[src/rtl/fifo_packet_reader.sv]
// fifo_packet_reader: drains length-prefixed packets from a synchronous FIFO
// (one-cycle read latency), strips the header word and re-emits the payload
// on a valid/ready stream with a last marker through a 2-entry skid buffer.
// Optional status counters are enabled by defining FIFO_PACKET_READER_STATUS_EN.
module fifo_packet_reader #(
    parameter int unsigned DATA_WIDTH   = 16,
    parameter int unsigned LENGTH_WIDTH = 12
) (
    input  logic                  clock,
    input  logic                  reset,
    input  logic                  fifo_empty,
    input  logic [DATA_WIDTH-1:0] fifo_read_data,
    input  logic                  fifo_read_data_valid,
    output logic                  fifo_read_enable,
    output logic [DATA_WIDTH-1:0] out_data,
    output logic                  out_valid,
    output logic                  out_last,
    input  logic                  out_ready
`ifdef FIFO_PACKET_READER_STATUS_EN
    ,
    output logic [15:0]           packet_count,
    output logic [15:0]           zero_length_count
`endif
);

    localparam int unsigned OCC_W   = 2;
    localparam int unsigned SPACE_W = 3;
`ifdef FIFO_PACKET_READER_STATUS_EN
    localparam int unsigned CNT_W   = 16;
`endif

    typedef enum logic {
        ST_HEADER  = 1'b0,
        ST_PAYLOAD = 1'b1
    } state_e;

    state_e                  state_q, state_d;
    logic [LENGTH_WIDTH-1:0] remaining_q, remaining_d;
    logic                    in_flight_q, in_flight_d;
    logic [DATA_WIDTH-1:0]   mem_data_q [2];
    logic [DATA_WIDTH-1:0]   mem_data_d [2];
    logic                    mem_last_q [2];
    logic                    mem_last_d [2];
    logic                    rd_ptr_q, rd_ptr_d;
    logic                    wr_ptr_q, wr_ptr_d;
    logic [OCC_W-1:0]        occ_q, occ_d;
`ifdef FIFO_PACKET_READER_STATUS_EN
    logic [CNT_W-1:0]        pkt_cnt_q, pkt_cnt_d;
    logic [CNT_W-1:0]        zlc_cnt_q, zlc_cnt_d;
`endif

    logic                    pop;
    logic                    push;
    logic                    push_last;
    logic                    arrival;
    logic                    zero_hdr;
    logic [SPACE_W-1:0]      space_used;
    logic [LENGTH_WIDTH-1:0] hdr_len;

    assign out_valid = (occ_q != '0);
    assign out_data  = mem_data_q[rd_ptr_q];
    assign out_last  = out_valid && mem_last_q[rd_ptr_q];
`ifdef FIFO_PACKET_READER_STATUS_EN
    assign packet_count      = pkt_cnt_q;
    assign zero_length_count = zlc_cnt_q;
`endif

    // Read issue: buffer slots still free after this cycle's pop, counting the outstanding read.
    always_comb begin
        pop              = out_valid && out_ready;
        space_used       = SPACE_W'(occ_q) - SPACE_W'(pop) + SPACE_W'(in_flight_q);
        fifo_read_enable = !reset && !fifo_empty && (space_used < SPACE_W'(2));
        arrival          = in_flight_q && fifo_read_data_valid;
        hdr_len          = fifo_read_data[LENGTH_WIDTH-1:0];
    end

    // Header/payload parsing, skid-buffer bookkeeping and status counters.
    always_comb begin
        state_d     = state_q;
        remaining_d = remaining_q;
        in_flight_d = fifo_read_enable;
        mem_data_d  = mem_data_q;
        mem_last_d  = mem_last_q;
        rd_ptr_d    = rd_ptr_q;
        wr_ptr_d    = wr_ptr_q;
        push        = 1'b0;
        push_last   = 1'b0;
        zero_hdr    = 1'b0;

        if (arrival) begin
            case (state_q)
                ST_HEADER: begin
                    if (hdr_len == '0) begin
                        zero_hdr = 1'b1;
                    end else begin
                        remaining_d = hdr_len;
                        state_d     = ST_PAYLOAD;
                    end
                end
                ST_PAYLOAD: begin
                    push        = 1'b1;
                    push_last   = (remaining_q == LENGTH_WIDTH'(1));
                    remaining_d = remaining_q - LENGTH_WIDTH'(1);
                    if (push_last) begin
                        state_d = ST_HEADER;
                    end
                end
                default: state_d = ST_HEADER;
            endcase
        end

        if (push) begin
            mem_data_d[wr_ptr_q] = fifo_read_data;
            mem_last_d[wr_ptr_q] = push_last;
            wr_ptr_d             = ~wr_ptr_q;
        end
        if (pop) begin
            rd_ptr_d = ~rd_ptr_q;
        end
        occ_d = occ_q + OCC_W'(push) - OCC_W'(pop);

`ifdef FIFO_PACKET_READER_STATUS_EN
        pkt_cnt_d = pkt_cnt_q + CNT_W'(pop && out_last);
        zlc_cnt_d = zlc_cnt_q + CNT_W'(zero_hdr);
`endif
    end

    // State registers; reset flushes the buffer and forgets any outstanding read.
    always_ff @(posedge clock) begin
        if (reset) begin
            state_q     <= ST_HEADER;
            remaining_q <= '0;
            in_flight_q <= 1'b0;
            mem_data_q  <= '{default: '0};
            mem_last_q  <= '{default: 1'b0};
            rd_ptr_q    <= 1'b0;
            wr_ptr_q    <= 1'b0;
            occ_q       <= '0;
`ifdef FIFO_PACKET_READER_STATUS_EN
            pkt_cnt_q   <= '0;
            zlc_cnt_q   <= '0;
`endif
        end else begin
            state_q     <= state_d;
            remaining_q <= remaining_d;
            in_flight_q <= in_flight_d;
            mem_data_q  <= mem_data_d;
            mem_last_q  <= mem_last_d;
            rd_ptr_q    <= rd_ptr_d;
            wr_ptr_q    <= wr_ptr_d;
            occ_q       <= occ_d;
`ifdef FIFO_PACKET_READER_STATUS_EN
            pkt_cnt_q   <= pkt_cnt_d;
            zlc_cnt_q   <= zlc_cnt_d;
`endif
        end
    end

endmodule

[config.mk]
export PLATFORM = asap7
export DESIGN_NAME = fifo_packet_reader
export DESIGN_NICKNAME = d
export VERILOG_FILES = /design/src/rtl/fifo_packet_reader.sv
export SDC_FILE = /design/constraint.sdc
export NUM_CORES = 1
export LEC_CHECK = 0
export ABC_AREA = 1
export BUFFER_PORTS_ARGS = -buffer_cell BUFx3_ASAP7_75t_R
export CORE_AREA = 1 1 10.4 9.6
export CORNER = BC
export CTS_CLUSTER_SIZE = 25
export DETAILED_ROUTE_END_ITERATION = 8
export DIE_AREA = 0 0 11.4 10.6
export GPL_TIMING_DRIVEN = 0
export PLACE_DENSITY = 0.75
export SETUP_SLACK_MARGIN = 10.0
export SYNTH_ARGS = -nofsm -noshare
export SYNTH_HDL_FRONTEND = slang
export SYNTH_SLANG_ARGS = --single-unit
[constraint.sdc]
# times in ps, capacitances in fF
create_clock -name clock -period 277 [get_ports clock]
set_clock_uncertainty 10 [all_clocks]
set_input_delay 55.4 -clock clock [delete_from_list [all_inputs] [get_ports clock]]
set_output_delay 55.4 -clock clock [all_outputs]
set_load 5 [all_outputs]
Yosys cells after proc, flatten, opt, wreduce, memory -nomap -nowiden. Index checks and enable logic that the tools add are counted.

Flip-flop bits (word level): 52. Bits in latches: 0. Bits in writable memories: 0. ROM bits: 0. Output and inout port bits: 19. Memories: 0.

$add $sub $neg: 5. Multipliers: 0. Div/mod/pow operators: 0. Order comparisons: 4. Eq/ne operators: 2. Shift-type cells: 0. Multiplexer cells: 21. Bitwise operators: 5. Reductions and logical operators: 11.

Operators with widths (number): 2-to-1 mux 16 bit (4); bitwise mux 32 bit (1); case mux 12 bit (2 select lines) (1); demux 16 bit (select 1 bit) (1); equality test 12 x 1 -> 1 bit (second input constant) (1); logical NOT 12 bit (1); 2-to-1 mux 12 bit (1); subtractor 12 x 1 -> 12 bit (second input constant) (1); 2-to-1 mux 1 bit (10); logical AND 1 bit (6); >= comparator 2 bit (second input constant) (2); NOT 1 -> 2 bit (2); adder 3 x 1 -> 3 bit (1); < comparator 3 x 2 -> 1 bit (second input constant) (1); NOT 1 bit (3); subtractor 2 x 1 -> 3 bit (1); adder 2 x 1 -> 2 bit (1); bitwise mux 2 bit (1); logical NOT 1 bit (2); < comparator 2 x 1 -> 1 bit (second input constant) (1); != test 2 bit (second input constant) (1); case mux 1 bit (2 select lines) (1); AND reduction 2 bit (1); nonzero test 2 bit (1); 2 further kinds (2).

Longest topological paths before layout. Gate-level depths: netlist of the first run.

Depth in word-level cells: 6. Mapped depth: 9. Depth with buffers taken out: 8.

Least setup slack after synthesis of the first run. Ideal clock, no wire load.

Path type: input -> output. Start: in reset. End: out fifo_read_enable. Arrival: 158.2 ps. Data required time: 211.6 ps. Setup slack: 53.4 ps. Cell stages on the path: 5. Path through: BUFx2 INVx1 BUFx2 OA211x2 OA21x2.

Longest elaborated chain between the ends: 3.

RTL lines: start, declared (line 10) `input logic reset,`; logical NOT 1 bit (line 72) `fifo_read_enable = !reset && !fifo_empty && (space_used < SPACE_W'(2));`; logical AND 1 bit (2 in a row) (line 72); end, declared (line 14) `output logic fifo_read_enable,`.

No other way between the ends.

Worst setup path in the final report of the first run.
Start: reg occ_q[1]. End: out fifo_read_enable.

Longest elaborated chain between the ends: 6.

RTL lines: start, declared (line 46) `logic [OCC_W-1:0] occ_q, occ_d;`; start signal, assigned (line 138) `occ_q <= '0;`; start signal, assigned (line 151) `occ_q <= occ_d;`; nonzero test 2 bit (line 60) `assign out_valid = (occ_q != '0);`; logical AND 1 bit (line 70) `pop = out_valid && out_ready;`; subtractor 2 x 1 -> 3 bit * (line 71) `space_used = SPACE_W'(occ_q) - SPACE_W'(pop) + SPACE_W'(in_flight_q);`; adder 3 x 1 -> 3 bit * (line 71); < comparator 3 x 2 -> 1 bit * (line 72); logical AND 1 bit * (line 72).

Every way passes the cells marked *; elsewhere a longest branch is shown, timed or not.

==> Implementation_results.wiki, run 1 <==
{| class="wikitable"
! Metric !! Value
|-
| Length of the first detailed-routing pass in iterations || 2
|-
| Share of the clock period used by the worst path || between 90% and 100%
|-
| Crit path launch type || flop
|-
| Dominant cells by area after synthesis || DFFHQNx1 37%, OA21x2 9.9%, NOR2x1 7.6%
|-
| Inserted Clock Buffers || 5
|-
| Overflow left after global routing || 0
|-
| Antenna-violating nets left || 0
|-
| Height of the die || about 11 um
|-
| GR Util All Layers || roughly 8.0%
|-
| Syn_area_per_cell || between 0.1 and 0.15 um2
|-
| Area share of xor/xnor cells in the synthesized design || ~1.6%
|-
| Endpoint of the lowest-slack register-to-register path || remaining_q[11]$_SDFFE_PP0P_
|-
| Routed wire length per instance || 1.67 um
|-
| Worst supply voltage drop on vdd || ~5 mV
|-
| Cell area after synthesis || 41.3 um2
|-
| I/O pin cnt || 40
|-
| Arrival time at the worst endpoint || 194 ps
|-
| Horizontal extent of the die || roughly 11 um
|-
| TritonCTS clock tree || built
|-
| Final setup violation count || 0
|-
| Critical Path Slowest Stage Cell || DFFHQNx1
|-
| Final-report max-slew violation count || 0
|-
| Sequential-to-total area share from yosys stat || 36.7%
|-
| Startpoint of the worst-slack reg-to-reg timing path || state_q$_SDFFE_PP0P_
|-
| Final weighted congestion in routability-driven placement || 0.522
|-
| Hold/Removal Path Class || in -> reg
|-
| Synthesized instance count || ~340
|-
| Number of flip-flops and latches in the synthesized netlist || between 50 and 60
|-
| Post-synthesis compound-gate area fraction || 30.6%
|-
| Crit path required time || roughly 210 ps
|-
| Crit path time final || approximately 260 ps
|-
| Number of max-cap violations || 0
|-
| Power density over the cells || between 10000 and 15000 nW/um2
|-
| Fraction of synthesized cell area taken by the top area cell type || approximately 37%
|-
| Area Growth Syn to Fin || 15.4%
|-
| RSZ-0062 raised after global routing || no
|-
| Hold-critical path depth || 2
|-
| Main combinational cell family by area after synthesis || compound AO/OA/AOI/OAI gates
|-
| Min-Delay Endpoint || mem_data_q[13]$_SDFFE_PP0P_
|-
| Cell total after placement || 436
|-
| Biggest area consumer among synthesized cells || DFFHQNx1
|-
| Core ar. || 78.2 um2
|-
| Number of endpoints with negative hold slack in the final report || 0
|-
| Remaining design rule violation count || 0
|-
| Pin count of the biggest net entering global routing || 17
|-
| Hpwl dp || between 500 and 600 um
|-
| Iteration-0 DRC Markers || 40
|-
| Number of instances resized during post-cts repair || 0
|-
| Number of inserted diodes || 0
|-
| Flop2flop setup slack || between 70 and 80 ps
|-
| Post-Route WL || approximately 750 um
|-
| Die area || between 100 and 150 um2
|-
| Remaining max-slew budget at the tightest pin || between 70 and 80%
|-
| Non-filler cells, final || ~450
|-
| Worst-skew pair later-pin latency || 43 ps
|-
| Slew at the pin with the worst max-slew slack || 73.6 ps
|-
| # port buffers || 38
|-
| Net Count, Synth || 357
|-
| Peak fanout along the critical path || 4
|-
| Status || complete, no violations
|-
| Std-Cell Rows || 31
|-
| Ordered list of cells on the worst path || NAND2x1, AND3x1, OA211x2, OA21x2, BUFx3
|-
| Hold_buf cts || 0
|-
| Library cell used as clock root buffer || BUFx2
|-
| Clock-pin slew of the registers on the worst-case setup and hold paths || roughly 37 ps
|-
| Category of the most critical setup path || reg -> out
|-
| Cell depth of the worst flop-to-flop path || 9
|-
| Critical path's largest stage delay || 49 ps
|-
| Fmax achieved || 3.85 GHz
|-
| Wire length of the first global-routing pass || around 1.3 mm
|-
| Initial core utilization || 52.8%
|-
| Fraction of the mapped netlist area in simple logic gates || 21.1%
|-
| Share of synthesized cell area in full adder, half adder and majority cells || 0%
|-
| Worst hold start || fifo_read_data[13]
|-
| Post-CTS setup repair buffer count || 0
|-
| Worst setup EP type || output pin
|-
| Count of yosys warnings during synthesis || 1
|-
| Share of layout cells above drive strength 1 || 35.1%
|-
| Via count of the first global-routing pass || between 2k and 3k
|-
| Count of vias placed by the detailed router || 2843
|-
| Lkg Pwr || roughly 32 nW
|-
| Deepest level of the CTS H-tree || 2
|-
| Clock Tree Buf Depth || 2
|-
| Library cells used by synthesis || 30
|-
| Count of clock tree sinks || 52
|-
| Net count, final || a little over 400
|-
| Number of vias per cell after detailed routing || about 6.4
|-
| Fin Setup TNS || 0 ps
|}
==> final cells by class <==
class	instances	area (um2)
tap	62	1.81
inverter	55	2.52
buffer	17	1.63
multi-input combinational	212	22.0
timing repair buffer	41	3.59
clock buffer	7	0.875
sequential	52	15.2
clock inverter	1	0.102
fill	441	30.5
==> state kept, by name, summed over array words and instances (netlist names) <==
name,flops
in_flight_q,1
mem_last_q,2
occ_q,2
remaining_q,12
wr_ptr_q,1
state_q,1
mem_data_q,32
rd_ptr_q,1
==> where the power goes <==
group          internal, mW  leakage, nW  total [mW]  switching (mW)
Clock                0.0811        0.799       0.178          0.0971
Combinational        0.0421         22.6      0.0965          0.0544
Sequential            0.289         8.56       0.294         0.00493
==> cells in the final DEF (no fill, tap or decap), types with 5 or more instances in the layout <==
cell type / instances
INVx1: 51
OAI21x1: 11
DFFHQNx1: 52
AO21x1: 28
AND3x1: 5
NAND2x1: 25
AND2x2: 11
NOR2x1: 36
AOI21x1: 17
AO22x1: 13
BUFx2: 16
OAI22x1: 5
BUFx3: 45
OA21x2: 40
==> routing by layer <==
layer | track usage [%] | wire length (um)
M2 | 18.9 | 332
M3 | 15.6 | 343
M4 | 1.85 | 47
M5 | 2.16 | 24
M6 | 0 | 0
M7 | 0 | 0
==> worst max-delay path by stage <==
stage	slack (ps)	end	start	cells after the start
2_1_floorplan	53	fifo_read_enable	reset	5
3_3_place_gp	33	fifo_read_enable	reset	6
3_5_place_dp	31	fifo_read_enable	reset	6
4_1_cts	10	fifo_read_enable	occ_q[1]$_SDFF_PP0_	5
5_1_grt	10	fifo_read_enable	occ_q[0]$_SDFF_PP0_	5
6_report	17	fifo_read_enable	occ_q[1]$_SDFF_PP0_	5
==> cells in the mapped netlist <==
master and number:
INVx6 1, AND2x2 11, BUFx12f 1, OA211x2 2, BUFx6f 2, XNOR2x2 2, NAND2x1 25, NOR2x2 3
INVx1 51, AND2x4 1, AND3x1 5, NOR3x1 1, BUFx3 4, DFFHQNx1 52, AO22x1 13, XOR2x2 2
AND4x1 1, AOI21x1 17, OAI21x1 11, NAND2x2 2, OAI22x1 5, OA21x2 40, AO21x1 28, BUFx2 10
AOI211x1 1, NAND3x1 4, OR2x2 1, INVx2 3, NOR2x1 36, AND3x2 1
==> critical path: cells and delay by family (launching register included) <==
kind	cells	cell delay (ps)
AND/OR/NAND/NOR	2	46
buffers and inverters	1	16
AO/OA/AOI/OAI	2	40
flip-flops	1	49
==> kinds of logic (layout without fill, tap and decap cells) <==
kind of cell / count (synthesis) / after routing
xor gates and xnor gates: 4 / 4
and+or+nand+nor: 91 / 91
AOI/OAI and AO/OA: 117 / 117
DFF: 52 / 52
buffers and inverters: 72 / 121
==> stage by stage <==
stage / setup WS [ps] / power (mW) / util [%] / instance area [um2] / hold slack [ps]
6_report: 17.4 / 0.569 / 61.0 / 47.7 / 12.4
4_1_cts: 10.3 / 0.572 / 60.6 / 47.4 / 11.9
5_1_grt: 10.1 / 0.583 / 61.0 / 47.7 / 9.92
3_3_place_gp: 33.4 / 0.401 / 59.4 / 46.4 / 24.8
3_5_place_dp: 31.2 / 0.401 / 59.4 / 46.4 / 24.9
2_1_floorplan: 53.3 / 0.379 / - / 41.3 / 23.8
(Power assumes the default switching activity.)
==> inputs of run 2 (changes only) <==
Settings changed: CTS_BUF_LIST from default to BUFx8_ASAP7_75t_R, SETUP_SLACK_MARGIN 10.0 to 30.0.
==> run 2 against run 1 <==
Critical path depth stayed put. Worst hold slack improved by 6.1 ps. Non-clock buffer count grew 1. Register-to-register slack better by 6 ps. First-iteration DRC count grew 30%. Final cell count up 0.22%. Sequential cell count stayed put. Total power rose by 2.2%. Critical path type unchanged.
==> Implementation_results.wiki, run 2 (synthesis results as in run 1) <==
{| class="wikitable"
! Metric !! Value
|-
| Cell total after placement || 436
|-
| Slew at the pin with the worst max-slew slack || approximately 73 ps
|-
| Length of the first detailed-routing pass in iterations || 4
|-
| Share of layout cells above drive strength 1 || between 30% and 40%
|-
| Crit path launch type || flop
|-
| Core ar. || 78.2 um2
|-
| Hold_buf cts || 0
|-
| Hold-critical path depth || 2
|-
| Crit path required time || 212 ps
|-
| Worst-skew pair later-pin latency || roughly 38 ps
|-
| Antenna-violating nets left || 0
|-
| Initial core utilization || 52.8%
|-
| Height of the die || ~11 um
|-
| Clock Tree Buf Depth || 2
|-
| Switching component of the power || ~0.16 mW
|-
| Critical Path Slowest Stage Cell || DFFHQNx1
|-
| Peak fanout along the critical path || 3
|-
| Non-filler cells, final || about 450
|-
| Post-Route WL || roughly 740 um
|-
| I/O pin cnt || 40
|-
| Share of the clock period used by the worst path || between 80 and 90%
|-
| Cell-internal power || roughly 0.42 mW
|-
| Hold/Removal Path Class || in -> reg
|-
| Fmax achieved || slightly above 4 GHz
|-
| Routed wire length per instance || 1.66 um
|-
| Power density over the cells || 12100 nW/um2
|-
| Net count, final || 406
|-
| Final core utilization || between 60% and 70%
|-
| Switch share || 27.6%
|-
| Critical path's largest stage delay || approximately 40 ps
|-
| Number of vias per cell after detailed routing || roughly 6.4
|-
| Hpwl dp || between 500 and 600 um
|-
| Final setup violation count || 0
|-
| Commonest non-fill, non-tap cells in the layout || 52 x INVx1, 52 x DFFHQNx1, 48 x BUFx3
|-
| Global-route M4 utilization || between 1.5 and 2%
|-
| Category of the most critical setup path || reg -> out
|-
| RSZ-0062 raised after global routing || no
|-
| Std-Cell Rows || 31
|-
| Library cell used as clock root buffer || BUFx8
|-
| Worst supply voltage drop on vdd || 4.20 mV
|-
| M2 track demand over resource || around a fifth
|-
| Die area || 121 um2
|-
| Cell depth of the worst flop-to-flop path || 9
|-
| TritonCTS clock tree || built
|-
| Horizontal extent of the die || between 10 and 15 um
|-
| M3 Resource Use GR || between 15 and 20%
|-
| Arrival time at the worst endpoint || roughly 180 ps
|-
| Final Total Pwr || slightly below 0.6 mW
|-
| Inserted Clock Buffers || 5
|-
| Deepest level of the CTS H-tree || 2
|-
| Pin count of the biggest net entering global routing || 17
|-
| Most Crowded Layer GR || M2
|-
| Number of endpoints with negative hold slack in the final report || 0
|-
| Register with the highest flop count || mem_data_q
|-
| Number of inserted diodes || 0
|-
| Worst setup EP type || output pin
|-
| Overflow left after global routing || 0
|-
| Area Growth Syn to Fin || 16.1%
|-
| Via count of the first global-routing pass || between 2k and 3k
|-
| GR Util All Layers || under 10%
|-
| Logic pwr share || 16.7%
|-
| Clock-pin slew of the registers on the worst-case setup and hold paths || approximately 18 ps
|-
| Final-report max-slew violation count || 0
|-
| Ordered list of cells on the worst path || NAND2x1, AND3x2, OA211x2, OA21x2, BUFx3
|-
| Crit path time final || 242 ps
|-
| Flip-flop count of the largest register, all copies and words added || 32
|-
| Remaining design rule violation count || 0
|-
| Remaining max-slew budget at the tightest pin || between 70 and 80%
|-
| Count of vias placed by the detailed router || 2887
|-
| Fin Setup TNS || 0 ps
|-
| Number of max-cap violations || 0
|-
| Status || complete, no violations
|-
| Proportion of power drawn by the clock network || about a third
|-
| Iteration-0 DRC Markers || 52
|-
| Sequential cell fraction of total power || a little over 50%
|-
| Final weighted congestion in routability-driven placement || between 0.5 and 0.6
|-
| Final hold slack || roughly 18 ps
|-
| # port buffers || 38
|-
| Biggest registers after layout || mem_data_q (32), remaining_q (12)
|-
| Lkg Pwr || 32.2 nW
|-
| Count of clock tree sinks || 52
|-
| Wire length of the first global-routing pass || around 1.3 mm
|}
-- run 2: area by class of cell --
type | instances | area, um2
fill | 443 | 30.3
multi-input combinational | 212 | 22.0
sequential | 52 | 15.2
timing repair buffer | 42 | 3.67
inverter | 55 | 2.52
tap | 62 | 1.81
buffer | 17 | 1.66
clock buffer | 5 | 0.875
clock inverter | 3 | 0.233
-- run 2: final timing paths --
check | from | slack (ps) | end
min reg2reg | mem_data_q[3]$_SDFFE_PP0P_ | 25 | mem_data_q[3]$_SDFFE_PP0P_
min | fifo_read_data[14] | 18 | mem_data_q[14]$_SDFFE_PP0P_
max | occ_q[0]$_SDFF_PP0_ | 35 | fifo_read_enable
max reg2reg | state_q$_SDFFE_PP0P_ | 86 | remaining_q[11]$_SDFFE_PP0P_
-- run 2: critical path: cells and delay by family (launching register included) --
family / cells / cell delay, ps
buffers and inverters: 1 / 16
and+or+nand+nor: 2 / 44
DFF: 1 / 40
AOI/OAI and AO/OA: 2 / 38
-- run 2: metrics by stage --
| stage | setup WS (ps) | instance area, um2 |
|---|---|---|
| 4_1_cts | 30.2 | 47.7 |
| 6_report | 35.0 | 47.9 |
| 3_3_place_gp | 33.4 | 46.4 |
| 5_1_grt | 29.6 | 47.9 |
| 3_5_place_dp | 31.2 | 46.4 |
| 2_1_floorplan | 53.3 | 41.3 |
-- run 2: repair_timing --
action	4_1_cts	5_1_grt
gates resized for setup	1	2
setup buffers	2	2
pin swaps	0	1
gates cloned	0	0
hold endpoints to repair	0	0
setup endpoints to repair	7	1
-- run 2: layer usage --
metal | vias to the layer above | wire, um
M4 | 28 | 54
M7 | - | 0
M5 | 0 | 26
M3 | 132 | 341
M6 | 0 | 0
M2 | 1543 | 320
M1 | 1184 | -
-- run 2: power by group through the flow --
stage | clock [mW] | sequential, mW | combinational [mW]
after floorplan | 0 | 0.304 | 0.0748
after global routing | 0.199 | 0.295 | 0.101
final | 0.189 | 0.295 | 0.0969
after CTS | 0.191 | 0.295 | 0.0969
after detailed placement | 0 | 0.305 | 0.0963
after global placement | 0 | 0.305 | 0.0960
==> inputs of run 3 (changes only) <==
Settings changed: SLEW_MARGIN from default to 20.
Clock period 277 ps to 245 ps, I/O delays scaled along.
==> run 3 against run 2 <==
Total power grew 14%. Sequential share of layout area shrank 1.7 points. Register-to-register slack lost 32 ps. Largest power group unchanged. Count of clock-buffer cells in the layout is the same.
==> Implementation_results.wiki, run 3 (synthesis results as in run 1) <==
{| class="wikitable"
! Metric !! Value
|-
| Clock Tree Buf Depth || 2
|-
| Status || complete, no violations
|-
| Setup ws final || about 16 ps
|-
| Hpwl dp || 566 um
|-
| Inserted Clock Buffers || 5
|-
| Flip-flop count of the largest register, all copies and words added || 32
|-
| Pin count of the biggest net entering global routing || 17
|-
| Worst supply voltage drop on vdd || about 4.8 mV
|-
| Fmax achieved || approximately 4.4 GHz
|-
| Commonest non-fill, non-tap cells in the layout || 52 x INVx1, 52 x DFFHQNx1, 45 x BUFx3
|-
| Number of vias per cell after detailed routing || approximately 6.5
|-
| Iteration-0 DRC Markers || 60
|-
| Routed wire length per instance || approximately 1.7 um
|-
| Worst-skew pair later-pin latency || 38 ps
|-
| Initial core utilization || a little over half
|-
| Slew at the pin with the worst max-slew slack || around 73 ps
|-
| Final hold slack || roughly 14 ps
|-
| Post-Route WL || slightly below 800 um
|-
| Register with the highest flop count || mem_data_q
|-
| Number of endpoints with negative hold slack in the final report || 0
|-
| Overflow left after global routing || 0
|-
| RSZ-0062 raised after global routing || yes
|-
| Std-Cell Rows || 31
|-
| Via count of the first global-routing pass || between 2k and 3k
|-
| Cell depth of the worst flop-to-flop path || 9
|-
| Flip-flop and latch area || about 15 um2
|-
| Fin Setup TNS || 0 ps
|-
| Net count, final || a little over 400
|-
| M2 wire length || roughly 340 um
|-
| Count of vias placed by the detailed router || a little under 3k
|-
| Peak fanout along the critical path || 3
|-
| Count of clock tree sinks || 52
|-
| Worst setup EP type || output pin
|-
| Core ar. || 78.2 um2
|-
| Lkg Pwr || ~36 nW
|-
| Final weighted congestion in routability-driven placement || ~0.52
|-
| Final-report max-slew violation count || 0
|-
| Deepest level of the CTS H-tree || 2
|-
| Biggest registers after layout || mem_data_q (32), remaining_q (12)
|-
| Clock-pin slew of the registers on the worst-case setup and hold paths || 15 ps
|-
| Detailed-routed wire length on M3 || between 300 and 400 um
|-
| Footprint of the multi-input gates || between 20 and 25 um2
|-
| # port buffers || 38
|-
| Wire length of the first global-routing pass || about 1.3 mm
|-
| TritonCTS clock tree || built
|-
| Share of the clock period used by the worst path || slightly above 90%
|-
| Area Growth Syn to Fin || 22.5%
|-
| Remaining design rule violation count || 0
|-
| Beginning of the critical path || occ_q[0]$_SDFF_PP0_
|-
| I/O pin cnt || 40
|-
| Share of layout cells above drive strength 1 || about 40%
|-
| Height of the die || approximately 11 um
|-
| GR Util All Layers || 8.07%
|-
| Horizontal extent of the die || roughly 11 um
|-
| Category of the most critical setup path || reg -> out
|-
| Final setup violation count || 0
|-
| Power density over the cells || ~13000 nW/um2
|-
| Arrival time at the worst endpoint || around 170 ps
|-
| Endpoint of the lowest-slack register-to-register path || remaining_q[11]$_SDFFE_PP0P_
|-
| Post-Place Worst Slack || 12.0 ps
|-
| Antenna-violating nets left || 0
|-
| Final Total Pwr || roughly 0.66 mW
|-
| Crit path time final || 229 ps
|-
| Crit path launch type || flop
|-
| Crit path required time || 186 ps
|-
| Hold/Removal Path Class || in -> reg
|-
| Number of max-cap violations || 0
|-
| Number of inserted diodes || 0
|-
| Die area || around 120 um2
|-
| Remaining max-slew budget at the tightest pin || 77.1%
|-
| Length of the first detailed-routing pass in iterations || 2
|-
| Amount of wire on M4 after detailed routing || about 56 um
|-
| Startpoint of the worst-slack reg-to-reg timing path || state_q$_SDFFE_PP0P_
|-
| Filler cell count in the final layout || between 400 and 500
|-
| Worst setup path end || fifo_read_enable
|-
| Flop2flop setup slack || ~53 ps
|-
| Library cell used as clock root buffer || BUFx8
|}
==> run 3: changes by cell type in the layout (fill, tap and decap cells not counted), sizes merged <==
cell  delta
BUF      +7
==> run 3: area by class of cell <==
type,count,share of cell area (%)
clock inverter,3,0.461
multi-input combinational,212,45.4
timing repair buffer,49,9.54
sequential,52,30.0
tap,62,3.57
inverter,55,4.99
clock buffer,5,1.73
buffer,17,4.30
==> run 3: routing by layer <==
| metal | vias to the layer above | share of wire (%) | GRT usage [%] |
|---|---|---|---|
| M2 | 1579 | 43 | 19.1 |
| M4 | 30 | 7.1 | 1.85 |
| M6 | 0 | 0 | 0 |
| M7 | - | 0 | 0 |
| M1 | 1198 | - | - |
| M5 | 0 | 3.2 | 2.26 |
| M3 | 141 | 47 | 16.0 |
==> run 3: power by group <==
| group | switching, mW | total, mW | internal, mW |
|---|---|---|---|
| sequential | 0.00567 | 0.333 | 0.328 |
| clock | 0.116 | 0.215 | 0.0999 |
| combinational | 0.0625 | 0.112 | 0.0498 |
==> run 3: worst max-delay path, cell delays in order (launching register included) <==
cell and delay, ps:
DFFHQNx1 40, NAND2x1 16, AND3x4 23, OA211x2 20, OA21x2 17, BUFx6f 14
==> run 3: repair_timing <==
item | in CTS | in global routing
setup buffers | 5 | 2
resized for setup | 14 | 30
cloned | 0 | 4
pin swaps | 3 | 0
hold buffers | 0 | 0
setup endpoints to repair | 18 | 18
==> run 3: worst min path at each step <==
stage	start	endpoint	slack [ps]	cells past startpoint
floorplan	mem_data_q[3]$_SDFFE_PP0P_	mem_data_q[3]$_SDFFE_PP0P_	24	1
finish	fifo_read_data[12]	mem_data_q[12]$_SDFFE_PP0P_	14	2
global placement	mem_data_q[9]$_SDFFE_PP0P_	mem_data_q[9]$_SDFFE_PP0P_	25	1
CTS	fifo_read_data[12]	mem_data_q[12]$_SDFFE_PP0P_	14	2
global route	fifo_read_data[12]	mem_data_q[12]$_SDFFE_PP0P_	13	2
detailed placement	mem_data_q[3]$_SDFFE_PP0P_	mem_data_q[3]$_SDFFE_PP0P_	25	1
==> run 3: per-stage QoR <==
| stage | cells | instance area [um2] | utilization (%) |
|---|---|---|---|
| floorplan | 336 | 41.3 | - |
| global placement | 436 | 46.4 | 59.4 |
| detailed placement | 436 | 46.4 | 59.4 |
| CTS | 449 | 48.5 | 62.1 |
| global route | 455 | 50.6 | 64.7 |
| finish | 455 | 50.6 | 64.7 |
